`config.mk`:
```
export PLATFORM = ihp-sg13g2
export DESIGN_NAME = read_fifo_ctrl
export DESIGN_NICKNAME = d
export VERILOG_FILES = /design/src/rtl/fifo_pkg.sv /design/src/rtl/sync_2ff.sv /design/src/rtl/read_fifo_ctrl.sv
export SDC_FILE = /design/constraint.sdc
export NUM_CORES = 1
export LEC_CHECK = 0
export BUFFER_PORTS_ARGS = -buffer_cell sg13g2_buf_1
export CORE_AREA = 20 20 83 86
export CTS_BUF_LIST = sg13g2_buf_8
export DETAILED_ROUTE_END_ITERATION = 6
export DIE_AREA = 0 0 103 106
export PLACE_DENSITY = 0.61
export SETUP_SLACK_MARGIN = 0.02
export SLEW_MARGIN = 10
export SYNTH_ARGS = -nofsm -noshare
export SYNTH_HDL_FRONTEND = slang
export SYNTH_SLANG_ARGS = --single-unit
```
`constraint.sdc`:
```
create_clock -name r_clk_in -period 1 [get_ports r_clk_in]
set_input_delay 0.15 -clock r_clk_in [delete_from_list [all_inputs] [get_ports r_clk_in]]
set_output_delay 0.15 -clock r_clk_in [all_outputs]
set_load 0.01 [all_outputs]
```
`src/rtl/fifo_pkg.sv`:
```
// Shared FIFO definitions used by both the read and write pointer controllers.
package fifo_pkg;

  localparam int ADDR_WIDTH_DEF = 3;

  // Binary to Gray conversion on a 32-bit container; callers truncate to
  // their own pointer width, which is safe because upper bits are zero.
  function automatic logic [31:0] bin2gray(input logic [31:0] b);
    return b ^ (b >> 1);
  endfunction

  // Gray to binary conversion: each binary bit is the XOR of all Gray bits
  // at or above its position.
  function automatic logic [31:0] gray2bin(input logic [31:0] g);
    logic [31:0] b;
    b = '0;
    for (int i = 0; i < 32; i++) begin
      b[i] = ^(g >> i);
    end
    return b;
  endfunction

endpackage

```
`src/rtl/sync_2ff.sv`:
```
// Two-flop synchronizer for a multi-bit Gray-coded bus crossing clock domains.
// Only one bit changes per source update, so per-bit synchronization is safe.
module sync_2ff #(
  parameter int WIDTH = 1
) (
  input  logic             clk,
  input  logic             rst,
  input  logic [WIDTH-1:0] d,
  output logic [WIDTH-1:0] q
);

  logic [WIDTH-1:0] r_meta;
  logic [WIDTH-1:0] r_sync;

  // Two back-to-back capture stages; stage 1 may go metastable, stage 2 settles it.
  always_ff @(posedge clk or posedge rst) begin
    if (rst) begin
      r_meta <= '0;
      r_sync <= '0;
    end else begin
      r_meta <= d;
      r_sync <= r_meta;
    end
  end

  assign q = r_sync;

endmodule

```
`src/rtl/read_fifo_ctrl.sv`:
```
// Read-side pointer controller of an asynchronous FIFO: owns the binary and
// Gray read pointers, the registered empty flag, the read-data-valid pulse
// for a 1-cycle synchronous memory, and a conservative occupancy count.
module read_fifo_ctrl
  import fifo_pkg::*;
#(
  parameter int ADDR_WIDTH = ADDR_WIDTH_DEF
) (
  input  logic                  r_clk_in,
  input  logic                  r_reset_in,
  input  logic                  r_request_in,
  input  logic [ADDR_WIDTH:0]   w_gray_ptr_in,
  output logic [ADDR_WIDTH-1:0] r_addr_out,
  output logic [ADDR_WIDTH:0]   r_gray_ptr_out,
  output logic                  ctrl_empty_out,
  output logic                  r_enable_out,
  output logic                  r_valid_out,
  output logic [ADDR_WIDTH:0]   r_count_out
);

  localparam int PTR_W = ADDR_WIDTH + 1;

  logic [PTR_W-1:0] r_bin;
  logic [PTR_W-1:0] r_gray;
  logic             r_empty;
  logic             r_valid;

  logic [PTR_W-1:0] w_gray_sync;
  logic [PTR_W-1:0] w_wbin_sync;
  logic [PTR_W-1:0] w_bin_next;
  logic [PTR_W-1:0] w_gray_next;
  logic             w_enable;

  // Write pointer is only ever consumed after two local flops.
  sync_2ff #(
    .WIDTH(PTR_W)
  ) u_wptr_sync (
    .clk (r_clk_in),
    .rst (r_reset_in),
    .d   (w_gray_ptr_in),
    .q   (w_gray_sync)
  );

  // A read is accepted only when the registered flag says data is present.
  assign w_enable = r_request_in & ~r_empty;

  // Next-pointer arithmetic; wraps naturally modulo 2**PTR_W.
  always_comb begin
    w_bin_next  = r_bin + {{ADDR_WIDTH{1'b0}}, w_enable};
    w_gray_next = PTR_W'(bin2gray(32'(w_bin_next)));
    w_wbin_sync = PTR_W'(gray2bin(32'(w_gray_sync)));
  end

  // Pointer, empty flag and valid-pulse registers; reset forces an empty FIFO
  // and kills any read-data-valid pulse already in flight.
  always_ff @(posedge r_clk_in or posedge r_reset_in) begin
    if (r_reset_in) begin
      r_bin   <= '0;
      r_gray  <= '0;
      r_empty <= 1'b1;
      r_valid <= 1'b0;
    end else begin
      r_bin   <= w_bin_next;
      r_gray  <= w_gray_next;
      // Comparing the post-read pointer lets empty assert on the same edge
      // that consumes the last entry.
      r_empty <= (w_gray_next == w_gray_sync);
      r_valid <= w_enable;
    end
  end

  assign r_addr_out     = r_bin[ADDR_WIDTH-1:0];
  assign r_gray_ptr_out = r_gray;
  assign ctrl_empty_out = r_empty;
  assign r_enable_out   = w_enable;
  assign r_valid_out    = r_valid;
  // Synced write pointer lags the true one, so this never over-reports.
  assign r_count_out    = w_wbin_sync - r_bin;

endmodule

```
# == Yosys cells after proc, flatten, opt, wreduce, memory -nomap -nowiden ==
# Index checks and enable logic that the tools add are counted.
# totals
reg_bits,18
latchBits,0
ramBits,0
mem_bits_ro,0
input_bits,7
elab_cells,16
memories,0
# op_classes
n_addsub,2
mul,0
n_div,0
magnitude_cmp,0
n_eq_ne,1
shifts,0
muxes,0
bitwise,3
reduce_logical,4
# ops
op,n
$reduce_xor A32 Y1,4
$add A4 B1 Y4,1
$eq A4 B4 Y1,1
$sub A4 B4 Y4,1
$xor A4 B3 Y4,1
$and A1 B1 Y1,1
$not A1 Y1,1

# == Depth between registers and ports, before layout ==
# Gate-level depths: netlist of run 1.
# logic_depth
ltp_word,5
depth_mapped,6
depth_no_buf,5

# == By module ==
# Synthesis of run 1 repeated with hierarchy kept, for this count alone.
# unflattened
hier_cells,77
area_unflattened_um2,1511.4
# modules_own_cells
mod,instances,cells_each,area_each_um2,seq_area_each_um2
read_fifo_ctrl,1,68,1112.2,440.9
sync_2ff,1,9,399.2,391.9

# == Worst setup path before layout of run 1 ==
# Ideal clock, no wire load.
# synth_timing
path_kind,flip-flop to output port
startpoint,register r_bin[0]
endpoint,output port r_count_out[3]
arrival_time_ps,806
required_time_ps,850
setup_slack_ps,44
stages_incl_launch_ff,6
cell_sequence,dfrbpq_1 nor2b_1 a22oi_1 nand2b_1 o21ai_1 xnor2_1
# synth_via
elab_chain_cells,1
# synth_rtl
item,line_no,rtl
start: declaration,read_fifo_ctrl.sv:23,logic [PTR_W-1:0] r_bin;
start signal: assignment,read_fifo_ctrl.sv:63,r_bin <= w_bin_next;
$sub A4 B4 Y4,read_fifo_ctrl.sv:78,assign r_count_out = w_wbin_sync - r_bin;
end: declaration,read_fifo_ctrl.sv:18,output logic [ADDR_WIDTH:0] r_count_out
# No other way between the ends.

# == Worst setup path after layout of run 1 ==
# Ends and elaborated chain as after synthesis.

==> results of run 1 <==
==> sequential cells by signal, indices dropped and copies added (netlist names) <==
signal              cells
r_bin                   4
r_valid_out             1
u_wptr_sync.r_meta      4
r_gray_ptr_out          3
ctrl_empty_out          1
u_wptr_sync.q           4
==> Yosys cell counts, drive strengths merged <==
cell type and count:
a221oi 2, buf 3, inv 4, a21o 1, nand2 4, and3 1, o21ai 2, dfrbpq 17
nand2b 1, xnor2 17, nand4 1, a21oi 2, nor2b 1, nor3 1, nor2 2, a22oi 1
nand3 1, xor2 3, and2 1
==> worst paths after layout <==
| kind | start | to | depth (start not counted) |
|---|---|---|---|
| worst max-delay path | r_bin[0]$_DFF_PP0_ | r_count_out[3] | 6 |
| worst min-delay path | w_gray_ptr_in[0] | u_wptr_sync.r_meta[0]$_DFF_PP0_ | 1 |
| worst max register to register | r_bin[0]$_DFF_PP0_ | ctrl_empty_out$_DFF_PP1_ | 6 |
| worst min register to register | u_wptr_sync.r_meta[1]$_DFF_PP0_ | u_wptr_sync.q[1]$_DFF_PP0_ | 0 |
| max in group asynchronous | r_reset_in | u_wptr_sync.q[3]$_DFF_PP0_ | 3 |
| min in group asynchronous | r_reset_in | u_wptr_sync.r_meta[2]$_DFF_PP0_ | 2 |
==> cell families after synthesis <==
logic type,synth area share [%]
XOR/XNOR,20.70
AO/OA/AOI/OAI,6.725
buffers and inverters,4.916
flip-flops,59.38
AND/OR/NAND/NOR,8.280
==> where the power goes <==
| group | internal [mW] | switching (mW) |
|---|---|---|
| clock | 0.376 | 0.185 |
| sequential | 1.18 | 0.121 |
| combinational | 0.534 | 0.459 |
| total | 2.09 | 0.765 |
==> critical path: stages, from the launching register on <==
cell	delay [ps]
dfrbpq_2	200
nor2b_2	150
a22oi_1	90
nand2b_1	100
o21ai_1	60
xnor2_1	110
buf_2	100
==> per-layer routing <==
metal   part of all wire [%]  vias to the layer above  GRT usage (%)
Metal5                     0                        -              0
Metal4                  0.31                        0              0
Metal3                    47                        4          5.563
Metal2                    52                      230          7.218
Metal1                     -                      309              -
==> what timing repair did <==
action,4_1_cts,5_1_grt
setup endpoints to repair,4,5
setup buffers,4,2
gates resized for setup,14,3
pin swaps,6,4
==> cell type report <==
type / instances / share of cell area [%]
Multi-Input combinational cell: 41 / 28.23
Clock inverter: 3 / 0.8946
Timing Repair Buffer: 37 / 17.00
Sequential cell: 17 / 46.12
Clock buffer: 5 / 6.461
Inverter: 4 / 1.292
==> qor.yml, run 1 <==
hpwl_mm: 1.742
syn_inst: 65
leakagePower_nw: 132.7
endpoint_kind: "output pin"
regArea_um2: 841.9
critPathMaxFanout: 5
io_buffer_count: 20
cts_tree: "done"
postSynthAreaPerCell_um2: 21.58
violations: "setup timing"
ant_nets: 0
vias_per_cell: 5.075
wl_per_cell_um: 20.93
rows: 16
synth_fp_nets: 72
drtIter0Drc: 27
final-max-slew-violation-count: 0
crit_arrival_ps: 940
power_density_nw_per_um2: 1566
synth.largest_area_cell: "dfrbpq_1"
nets: 113
ctsHoldBuffers: 0
antenna_found_initial: 0
initial_core_util_pct: 37.16
hold_viol_final: 0
period_needed_ps: 1092
final_common_cell: "buf_1"
dieArea_um2: 10920
boundaryPins: 21
drive_gt1_share_pct: 23.36
cts_sinks: 17
rsz0062_at_grt: "true"
dp_slack_ps: -16.00
clk_path_buf_depth: 2
final_area_um2: 1825
r2r_slack_ps: 40
drt-pass1-iter-count: 4
finalPower_mw: 2.859
cts_buffers: 5
cts.clk_slew.worst_paths_ps: 20
synth_warnings: 1
via_count: 543
most-common-layout-cells: "30 x buf_1, 17 x xnor2_1, 12 x dfrbpq_1"
placedCellCount: 93
area_growth_pct: 30.14
syn_area_um2: 1403
slew_headroom_pct: 91.38
wl_mm: 2.239
die_x_um: 103
dr_wl_metal3_mm: 1.057
grt_max_degree: 9
root_buffer: "buf_8"
gp_congestion: 0.4972
placed_area_um2: 1597
timing.fmax_mhz: 915.7
grt_pass1_wl_mm: 3.542
status: "complete, but fails checks"
worst_pin_slew_ps: 216.1
synth-seq-area-share_pct: 59.38
drv_fanout: 0
synth_top_area_share_pct: 59.38
overflow: 0
synth.distinct_cells: 23
maxCapViolCount: 0
hold_class: "primary input to flop"
core_um2: 3774
nWellTaps: 0
grt_pass1_vias: 582
crit_type: "flop to output pin"
synth_seq_cells: 17
htreeDepth: 2
drc: 0
route.metal4.wl_um: 7
worst_hold_slack_ps: 93.62
grtUsageTotal_pct: 3.140
drt-metal2-wl_mm: 1.174
period_share_pct: 109.2
ir_worst_vdd_mv: 7.338
multi_input_area_um2: 515.3
finClkSkew_ps: 1.681
fin_tns_setup_ps: -345.7
n_fill_cell: 223
cp-start-kind: "flop"
cp.required_ps: 850
die_height_um: 106
utilization_pct: 48.37
fin_ws_ps: -92.06
ys_top_cells_by_area: "dfrbpq_1 59%, xnor2_1 18%, xor2_1 3.1%"
finalSetupViolations: 4
clock_latency_ps: 140
diodes: 0
instances_no_fill: 107
Note: power is estimated with default switching activity, not from simulation.
==> run 2: changes to the inputs <==
--- a/config.mk
+++ b/config.mk
@@ -5,12 +5,13 @@
 export SDC_FILE = /design/constraint.sdc
 export NUM_CORES = 1
 export LEC_CHECK = 0
+export ABC_AREA = 1
 export BUFFER_PORTS_ARGS = -buffer_cell sg13g2_buf_1
 export CORE_AREA = 20 20 83 86
 export CTS_BUF_LIST = sg13g2_buf_8
 export DETAILED_ROUTE_END_ITERATION = 6
 export DIE_AREA = 0 0 103 106
-export PLACE_DENSITY = 0.61
+export PLACE_DENSITY = 0.6
 export SETUP_SLACK_MARGIN = 0.02
 export SLEW_MARGIN = 10
 export SYNTH_ARGS = -nofsm -noshare
==> run 2 against run 1 <==
Against the previous run:
- the run still ends with setup timing unresolved
- first-iteration DRC count fell by 22%
- synthesized cell count increased by 11%
- maximum frequency decreased by 12%
- die area is the same
- clock power up 0.7%
- worst setup slack got worse by 140 ps
- clock skew fell by 0.72 ps
- power fell by 7.0%
- area after synthesis down 2.7%
- critical endpoint unchanged
- largest cell class unchanged
==> qor.yml, run 2 <==
rows: 16  # unchanged
crit_arrival_ps: 1080  # was 940 ps
nWellTaps: 0  # unchanged
nets: 124  # was 113
path_cells: "nand2_2 > nand3_1 > nand2_2 > nand2b_2 > nand3_1 > nand2_2 > nand3_1 > nand2_1 > nand2_2 > nand2_2 > buf_2"  # was nor2b_2 > a22oi_1 > nand2b_1 > o21ai_1 > xnor2_1 > buf_2
worst_hold_slack_ps: 92.24  # was 93.62 ps
cts_tree: "done"  # unchanged
gp_congestion: 0.5004  # was 0.4972
multi_input_area_um2: 482.6  # was 515.3 um2
ys.flop_type: "dfrbpq_1"  # unchanged
boundaryPins: 21  # unchanged
clock_latency_ps: 140  # about the same
final-max-slew-violation-count: 0  # unchanged
status: "complete, but fails checks"  # unchanged
postSynthAreaPerCell_um2: 18.95  # was 21.58 um2
timing.fmax_mhz: 810.0  # was 915.7 MHz
critPathMaxFanout: 3  # was 5
ant_nets: 0  # unchanged
vias_per_cell: 4.695  # was 5.075
leakagePower_nw: 134.3  # was 132.7 nW
io_buffer_count: 20  # unchanged
drc: 0  # unchanged
worst-path-buf-inv: 1  # unchanged
fin_ws_ps: -234.5  # was -92.06 ps
n_fill_cell: 223  # unchanged
antenna_found_initial: 0  # unchanged
clk_path_buf_depth: 2  # unchanged
synthTopCellsByCount: "17 x dfrbpq_1, 11 x xnor2_1, 9 x nand2_1"  # was 17 x dfrbpq_1, 17 x xnor2_1, 4 x inv_1, 4 x nand2_1, 3 x xor2_1
cts.clk_slew.worst_paths_ps: 20  # about the same
drt-pass1-iter-count: 2  # was 4
maxCapViolCount: 0  # unchanged
core_um2: 3774  # unchanged
htreeDepth: 2  # unchanged
syn_area_um2: 1364  # was 1403 um2
ys_top_cells_by_area: "dfrbpq_1 61%, xnor2_1 12%, nand2_1 4.8%"  # was dfrbpq_1 59%, xnor2_1 18%, xor2_1 3.1%
critPathSlowestCell: "dfrbpq_2"  # unchanged
synth_fp_nets: 79  # was 72
grt_max_degree: 9  # unchanged
finalSetupViolations: 4  # unchanged
hpwl_mm: 1.831  # was 1.742 mm
synth.distinct_cells: 16  # was 23
synth.largest_area_cell: "dfrbpq_1"  # unchanged
placed_area_um2: 1642  # was 1597 um2
finClkSkew_ps: 0.9571  # was 1.681 ps
power_density_nw_per_um2: 1477  # was 1566 nW/um2
fin_tns_setup_ps: -733.3  # was -345.7 ps
drv_fanout: 0  # unchanged
syn_inst: 72  # was 65
regArea_um2: 836.4  # was 841.9 um2
utilization_pct: 47.69  # was 48.37%
rsz0062_at_grt: "true"  # unchanged
yosysMostFrequentCell: "dfrbpq_1"
cp-start-kind: "flop"  # unchanged
grtUsageTotal_pct: 3.237  # was 3.140%
root_buffer: "buf_8"  # unchanged
grt_pass1_wl_mm: 3.700  # was 3.542 mm
wl_per_cell_um: 18.83  # was 20.93 um
path_delay_family: "simple AND/OR/NAND/NOR gates"  # unchanged
dieArea_um2: 10920  # unchanged
period_share_pct: 123.5  # was 109.2%
cp.required_ps: 850  # about the same
die_x_um: 103  # unchanged
wl_mm: 2.222  # was 2.239 mm
cp_common_cell: "nand2_2"
hold_viol_final: 0  # unchanged
synth_seq_cells: 17  # unchanged
overflow: 0  # unchanged
slew_headroom_pct: 92.57  # was 91.38%
die_height_um: 106  # unchanged
slowest_delay_ps: 200  # about the same
synth_top_area_share_pct: 61.04  # was 59.38%
period_needed_ps: 1235  # was 1092 ps
synth-seq-area-share_pct: 61.04  # was 59.38%
final_common_cell: "buf_1"  # unchanged
endpoint_kind: "output pin"  # unchanged
ctsHoldBuffers: 0  # unchanged
hold_class: "primary input to flop"  # unchanged
drive_gt1_share_pct: 21.19  # was 23.36%
worst_pin_slew_ps: 186.3  # was 216.1 ps
violations: "setup timing"  # unchanged
most-common-layout-cells: "33 x buf_1, 15 x dfrbpq_1, 11 x inv_1, 11 x xnor2_1, 8 x nand2_2"  # was 30 x buf_1, 17 x xnor2_1, 12 x dfrbpq_1
ir_worst_vdd_mv: 12.69  # was 7.338 mV
final_area_um2: 1800  # was 1825 um2
drtIter0Drc: 21  # was 27
cts_sinks: 17  # unchanged
crit_type: "flop to output pin"  # unchanged
grt_pass1_vias: 621  # was 582
via_count: 554  # was 543
instances_no_fill: 118  # was 107
initial_core_util_pct: 36.15  # was 37.16%
finalPower_mw: 2.659  # was 2.859 mW
area_growth_pct: 31.91  # was 30.14%
synth_warnings: 1  # unchanged
cts_buffers: 5  # unchanged
dp_slack_ps: -114.9  # was -16.00 ps
placedCellCount: 109  # was 93
diodes: 0  # unchanged
## run 2: changes by cell type in the layout (fill, tap and decap cells not counted), sizes merged, moves of 3 or more
cell / change
inv: +6
nand2: +11
nand3: +5
nor2: +3
xnor2: -6
## run 2: path summary, 6_finish.rpt
kind / start / to / slack [ps] / cells past startpoint
max in group asynchronous: r_reset_in / r_bin[3]$_DFF_PP0_ / 450 / 3
worst max-delay path: u_wptr_sync.q[2]$_DFF_PP0_ / r_count_out[3] / -230 / 11
worst min register to register: u_wptr_sync.r_meta[0]$_DFF_PP0_ / u_wptr_sync.q[0]$_DFF_PP0_ / 190 / 0
min in group asynchronous: r_reset_in / u_wptr_sync.r_meta[0]$_DFF_PP0_ / 360 / 2
worst min-delay path: w_gray_ptr_in[0] / u_wptr_sync.r_meta[0]$_DFF_PP0_ / 90 / 1
worst max register to register: r_bin[0]$_DFF_PP0_ / ctrl_empty_out$_DFF_PP1_ / 50 / 7
## run 2: what timing repair did
action / in CTS / in global routing
resized for setup: 5 / 1
pin swaps: 1 / 2
endpoints found under the setup margin: 4 / 5
setup buffers: 3 / 0
## run 2: per-layer routing
metal	wire, um	global-route usage [%]
Metal2	1221	8.000
Metal3	1000	5.332
Metal4	0	0
Metal5	0	0
## run 2: cell families (layout without fill, tap and decap cells)
logic type      after synthesis  count (layout)  share of synthesized area [%]
simple gates                 32              32                          21.01
flops                        17              17                          61.04
xor+xnor                     12              12                          12.77
buf+inv                      10              56                          4.521
compound gates                1               1                         0.6649
## run 2: power breakdown
part | total [mW] | switching [mW] | internal, mW
logic | 0.848 | 0.447 | 0.401
clock network | 0.565 | 0.189 | 0.376
registers | 1.25 | 0.0773 | 1.17
## run 2: final cells by class
class / instances / share of cell area [%]
repair buffers: 38 / 15.83
inverters: 10 / 3.427
clock buffers: 5 / 6.552
multi-input cells: 45 / 26.81
clock inverters: 3 / 0.9073
flip-flops and latches: 17 / 46.47
==> run 3: changes to the inputs <==
--- a/config.mk
+++ b/config.mk
@@ -5,13 +5,13 @@
 export SDC_FILE = /design/constraint.sdc
 export NUM_CORES = 1
 export LEC_CHECK = 0
-export ABC_AREA = 1
 export BUFFER_PORTS_ARGS = -buffer_cell sg13g2_buf_1
 export CORE_AREA = 20 20 83 86
 export CTS_BUF_LIST = sg13g2_buf_8
 export DETAILED_ROUTE_END_ITERATION = 6
 export DIE_AREA = 0 0 103 106
-export PLACE_DENSITY = 0.6
+export PLACE_DENSITY = 0.61
+export RECOVER_POWER = 100
 export SETUP_SLACK_MARGIN = 0.02
 export SLEW_MARGIN = 10
 export SYNTH_ARGS = -nofsm -noshare
==> run 3 against run 2 <==
Against the previous run:
- the run still ends with setup timing unresolved
- clock skew up 0.72 ps
- wire length rose by 0.68%
- final cell count down 9.3%
- register-to-register slack got worse by 40 ps
- clock power fell by 0.7%
- hold slack better by 1.4 ps
- combinational power up 16%
- core utilization up 0.63 points
- non-clock buffer count fell by 1
==> qor.yml, run 3 (same netlist as run 1, synthesis figures left out) <==
status: "complete, but fails checks"  # unchanged
violations: "setup timing"  # unchanged
cts_sinks: 17  # unchanged
worst_hold_slack_ps: 93.62  # was 92.24 ps
overflow: 0  # unchanged
io_buffer_count: 20  # unchanged
min_from: "w_gray_ptr_in[0]"  # unchanged
finalSetupViolations: 4  # unchanged
nWellTaps: 0  # unchanged
cts_tree: "done"  # unchanged
grt_pass1_vias: 582  # was 621
dieArea_um2: 10920  # unchanged
finClkSkew_ps: 1.681  # was 0.9571 ps
crit_arrival_ps: 940  # was 1080 ps
final_common_cell: "buf_1"  # unchanged
placed_area_um2: 1597  # was 1642 um2
hold_viol_final: 0  # unchanged
diodes: 0  # unchanged
fin_tns_setup_ps: -343.9  # was -733.3 ps
slowest_delay_ps: 200  # about the same
drive_gt1_share_pct: 21.50  # was 21.19%
cp-start-kind: "flop"  # unchanged
area_growth_pct: 30.01  # was 31.91%
vias_per_cell: 5.047  # was 4.695
wl_mm: 2.237  # was 2.222 mm
slew_headroom_pct: 91.38  # was 92.57%
final-max-slew-violation-count: 0  # unchanged
clock_latency_ps: 140  # about the same
via_count: 540  # was 554
cts_buffers: 5  # unchanged
endpoint_kind: "output pin"  # unchanged
leakagePower_nw: 132.6  # was 134.3 nW
root_buffer: "buf_8"  # unchanged
ant_nets: 0  # unchanged
final_area_um2: 1823  # was 1800 um2
period_share_pct: 109.0  # was 123.5%
fin_ws_ps: -90.04  # was -234.5 ps
cts.clk_slew.worst_paths_ps: 20  # about the same
drc: 0  # unchanged
crit_type: "flop to output pin"  # unchanged
rows: 16  # unchanged
core_um2: 3774  # unchanged
clk_path_buf_depth: 2  # unchanged
hpwl_mm: 1.742  # was 1.831 mm
timing.fmax_mhz: 917.4  # was 810.0 MHz
wl_per_cell_um: 20.91  # was 18.83 um
drtIter0Drc: 24  # was 21
htreeDepth: 2  # unchanged
grt_pass1_wl_mm: 3.542  # was 3.700 mm
utilization_pct: 48.32  # was 47.69%
most-common-layout-cells: "31 x buf_1, 17 x xnor2_1, 12 x dfrbpq_1"  # was 33 x buf_1, 15 x dfrbpq_1, 11 x inv_1, 11 x xnor2_1, 8 x nand2_2
worstReg2RegStart: "r_bin[0]$_DFF_PP0_"  # unchanged
critPathSlowestCell: "dfrbpq_2"  # unchanged
antenna_found_initial: 0  # unchanged
worst_pin_slew_ps: 216.1  # was 186.3 ps
worst-path-buf-inv: 1  # unchanged
drv_fanout: 0  # unchanged
die_x_um: 103  # unchanged
path_cells: "nor2b_2 > a22oi_1 > nand2b_1 > o21ai_1 > xnor2_1 > buf_2"  # was nand2_2 > nand3_1 > nand2_2 > nand2b_2 > nand3_1 > nand2_2 > nand3_1 > nand2_1 > nand2_2 > nand2_2 > buf_2
gp_congestion: 0.4972  # was 0.5004
grtUsageTotal_pct: 3.140  # was 3.237%
cp.required_ps: 850  # about the same
initial_core_util_pct: 37.16  # was 36.15%
rsz0062_at_grt: "true"  # unchanged
path_delay_family: "simple AND/OR/NAND/NOR gates"  # unchanged
critPathMaxFanout: 5  # was 3
dp_slack_ps: -16.00  # was -114.9 ps
die_height_um: 106  # unchanged
maxCapViolCount: 0  # unchanged
grt_max_degree: 9  # unchanged
cp-startpoint: "r_bin[0]$_DFF_PP0_"  # was u_wptr_sync.q[2]$_DFF_PP0_
nets: 113  # was 124
power_density_nw_per_um2: 1564  # was 1477 nW/um2
ctsHoldBuffers: 0  # unchanged
period_needed_ps: 1090  # was 1235 ps
hold_class: "primary input to flop"  # unchanged
drt-pass1-iter-count: 4  # was 2
ir_worst_vdd_mv: 7.338  # was 12.69 mV
boundaryPins: 21  # unchanged
-- run 3: cell count changes in the layout (fill, tap and decap cells not counted), moves of 3 or more --
cell / delta
inv_1: -5
nand2_2: -5
xnor2_1: +6
dfrbpq_2: +3
dfrbpq_1: -3
nor2_1: -3
nand2_1: -6
nand3_1: -5
-- run 3: path summary, 6_finish.rpt --
path                                                         to  slack, ps  cells after the start
worst max-delay path                             r_count_out[3]        -90                      6
worst min-delay path            u_wptr_sync.r_meta[0]$_DFF_PP0_         90                      1
worst max register to register         ctrl_empty_out$_DFF_PP1_         10                      6
worst min register to register       u_wptr_sync.q[1]$_DFF_PP0_        190                      0
max in group asynchronous            u_wptr_sync.q[3]$_DFF_PP0_        490                      3
min in group asynchronous       u_wptr_sync.r_meta[2]$_DFF_PP0_        220                      2
-- run 3: area by class of cell --
class	count	area, um2
Clock buffer	5	117.9
Clock inverter	3	16.33
Multi-Input combinational cell	41	515.3
Sequential cell	17	841.9
Timing Repair Buffer	37	308.4
Inverter	4	23.59
Fill cell	224	1950
-- run 3: metrics by stage --
| stage | cells | power (mW) |
|---|---|---|
| after CTS | 105 | 2.861 |
| after floorplan | 65 | 1.887 |
| after global placement | 93 | 2.172 |
| after global routing | 107 | 3.012 |
| final | 107 | 2.851 |
| after detailed placement | 93 | 2.184 |
-- run 3: layer usage --
layer	up-vias	wire length, um	global-route usage [%]
Metal1	309	-	-
Metal2	227	1174	7.218
Metal3	4	1051	5.563
Metal4	0	11	0
Metal5	-	0	0
-- run 3: report_power, final --
group / internal (mW) / switching, mW / total, mW
Sequential: 1.18 / 0.121 / 1.30
Combinational: 0.527 / 0.458 / 0.986
Clock: 0.376 / 0.185 / 0.561
Total: 2.09 / 0.764 / 2.85
-- run 3: what timing repair did --
action	4_1_cts	5_1_grt
pin swaps	6	4
endpoints found under the hold margin	0	0
resized for setup	14	3
setup endpoints to repair	4	5
setup buffers	4	2
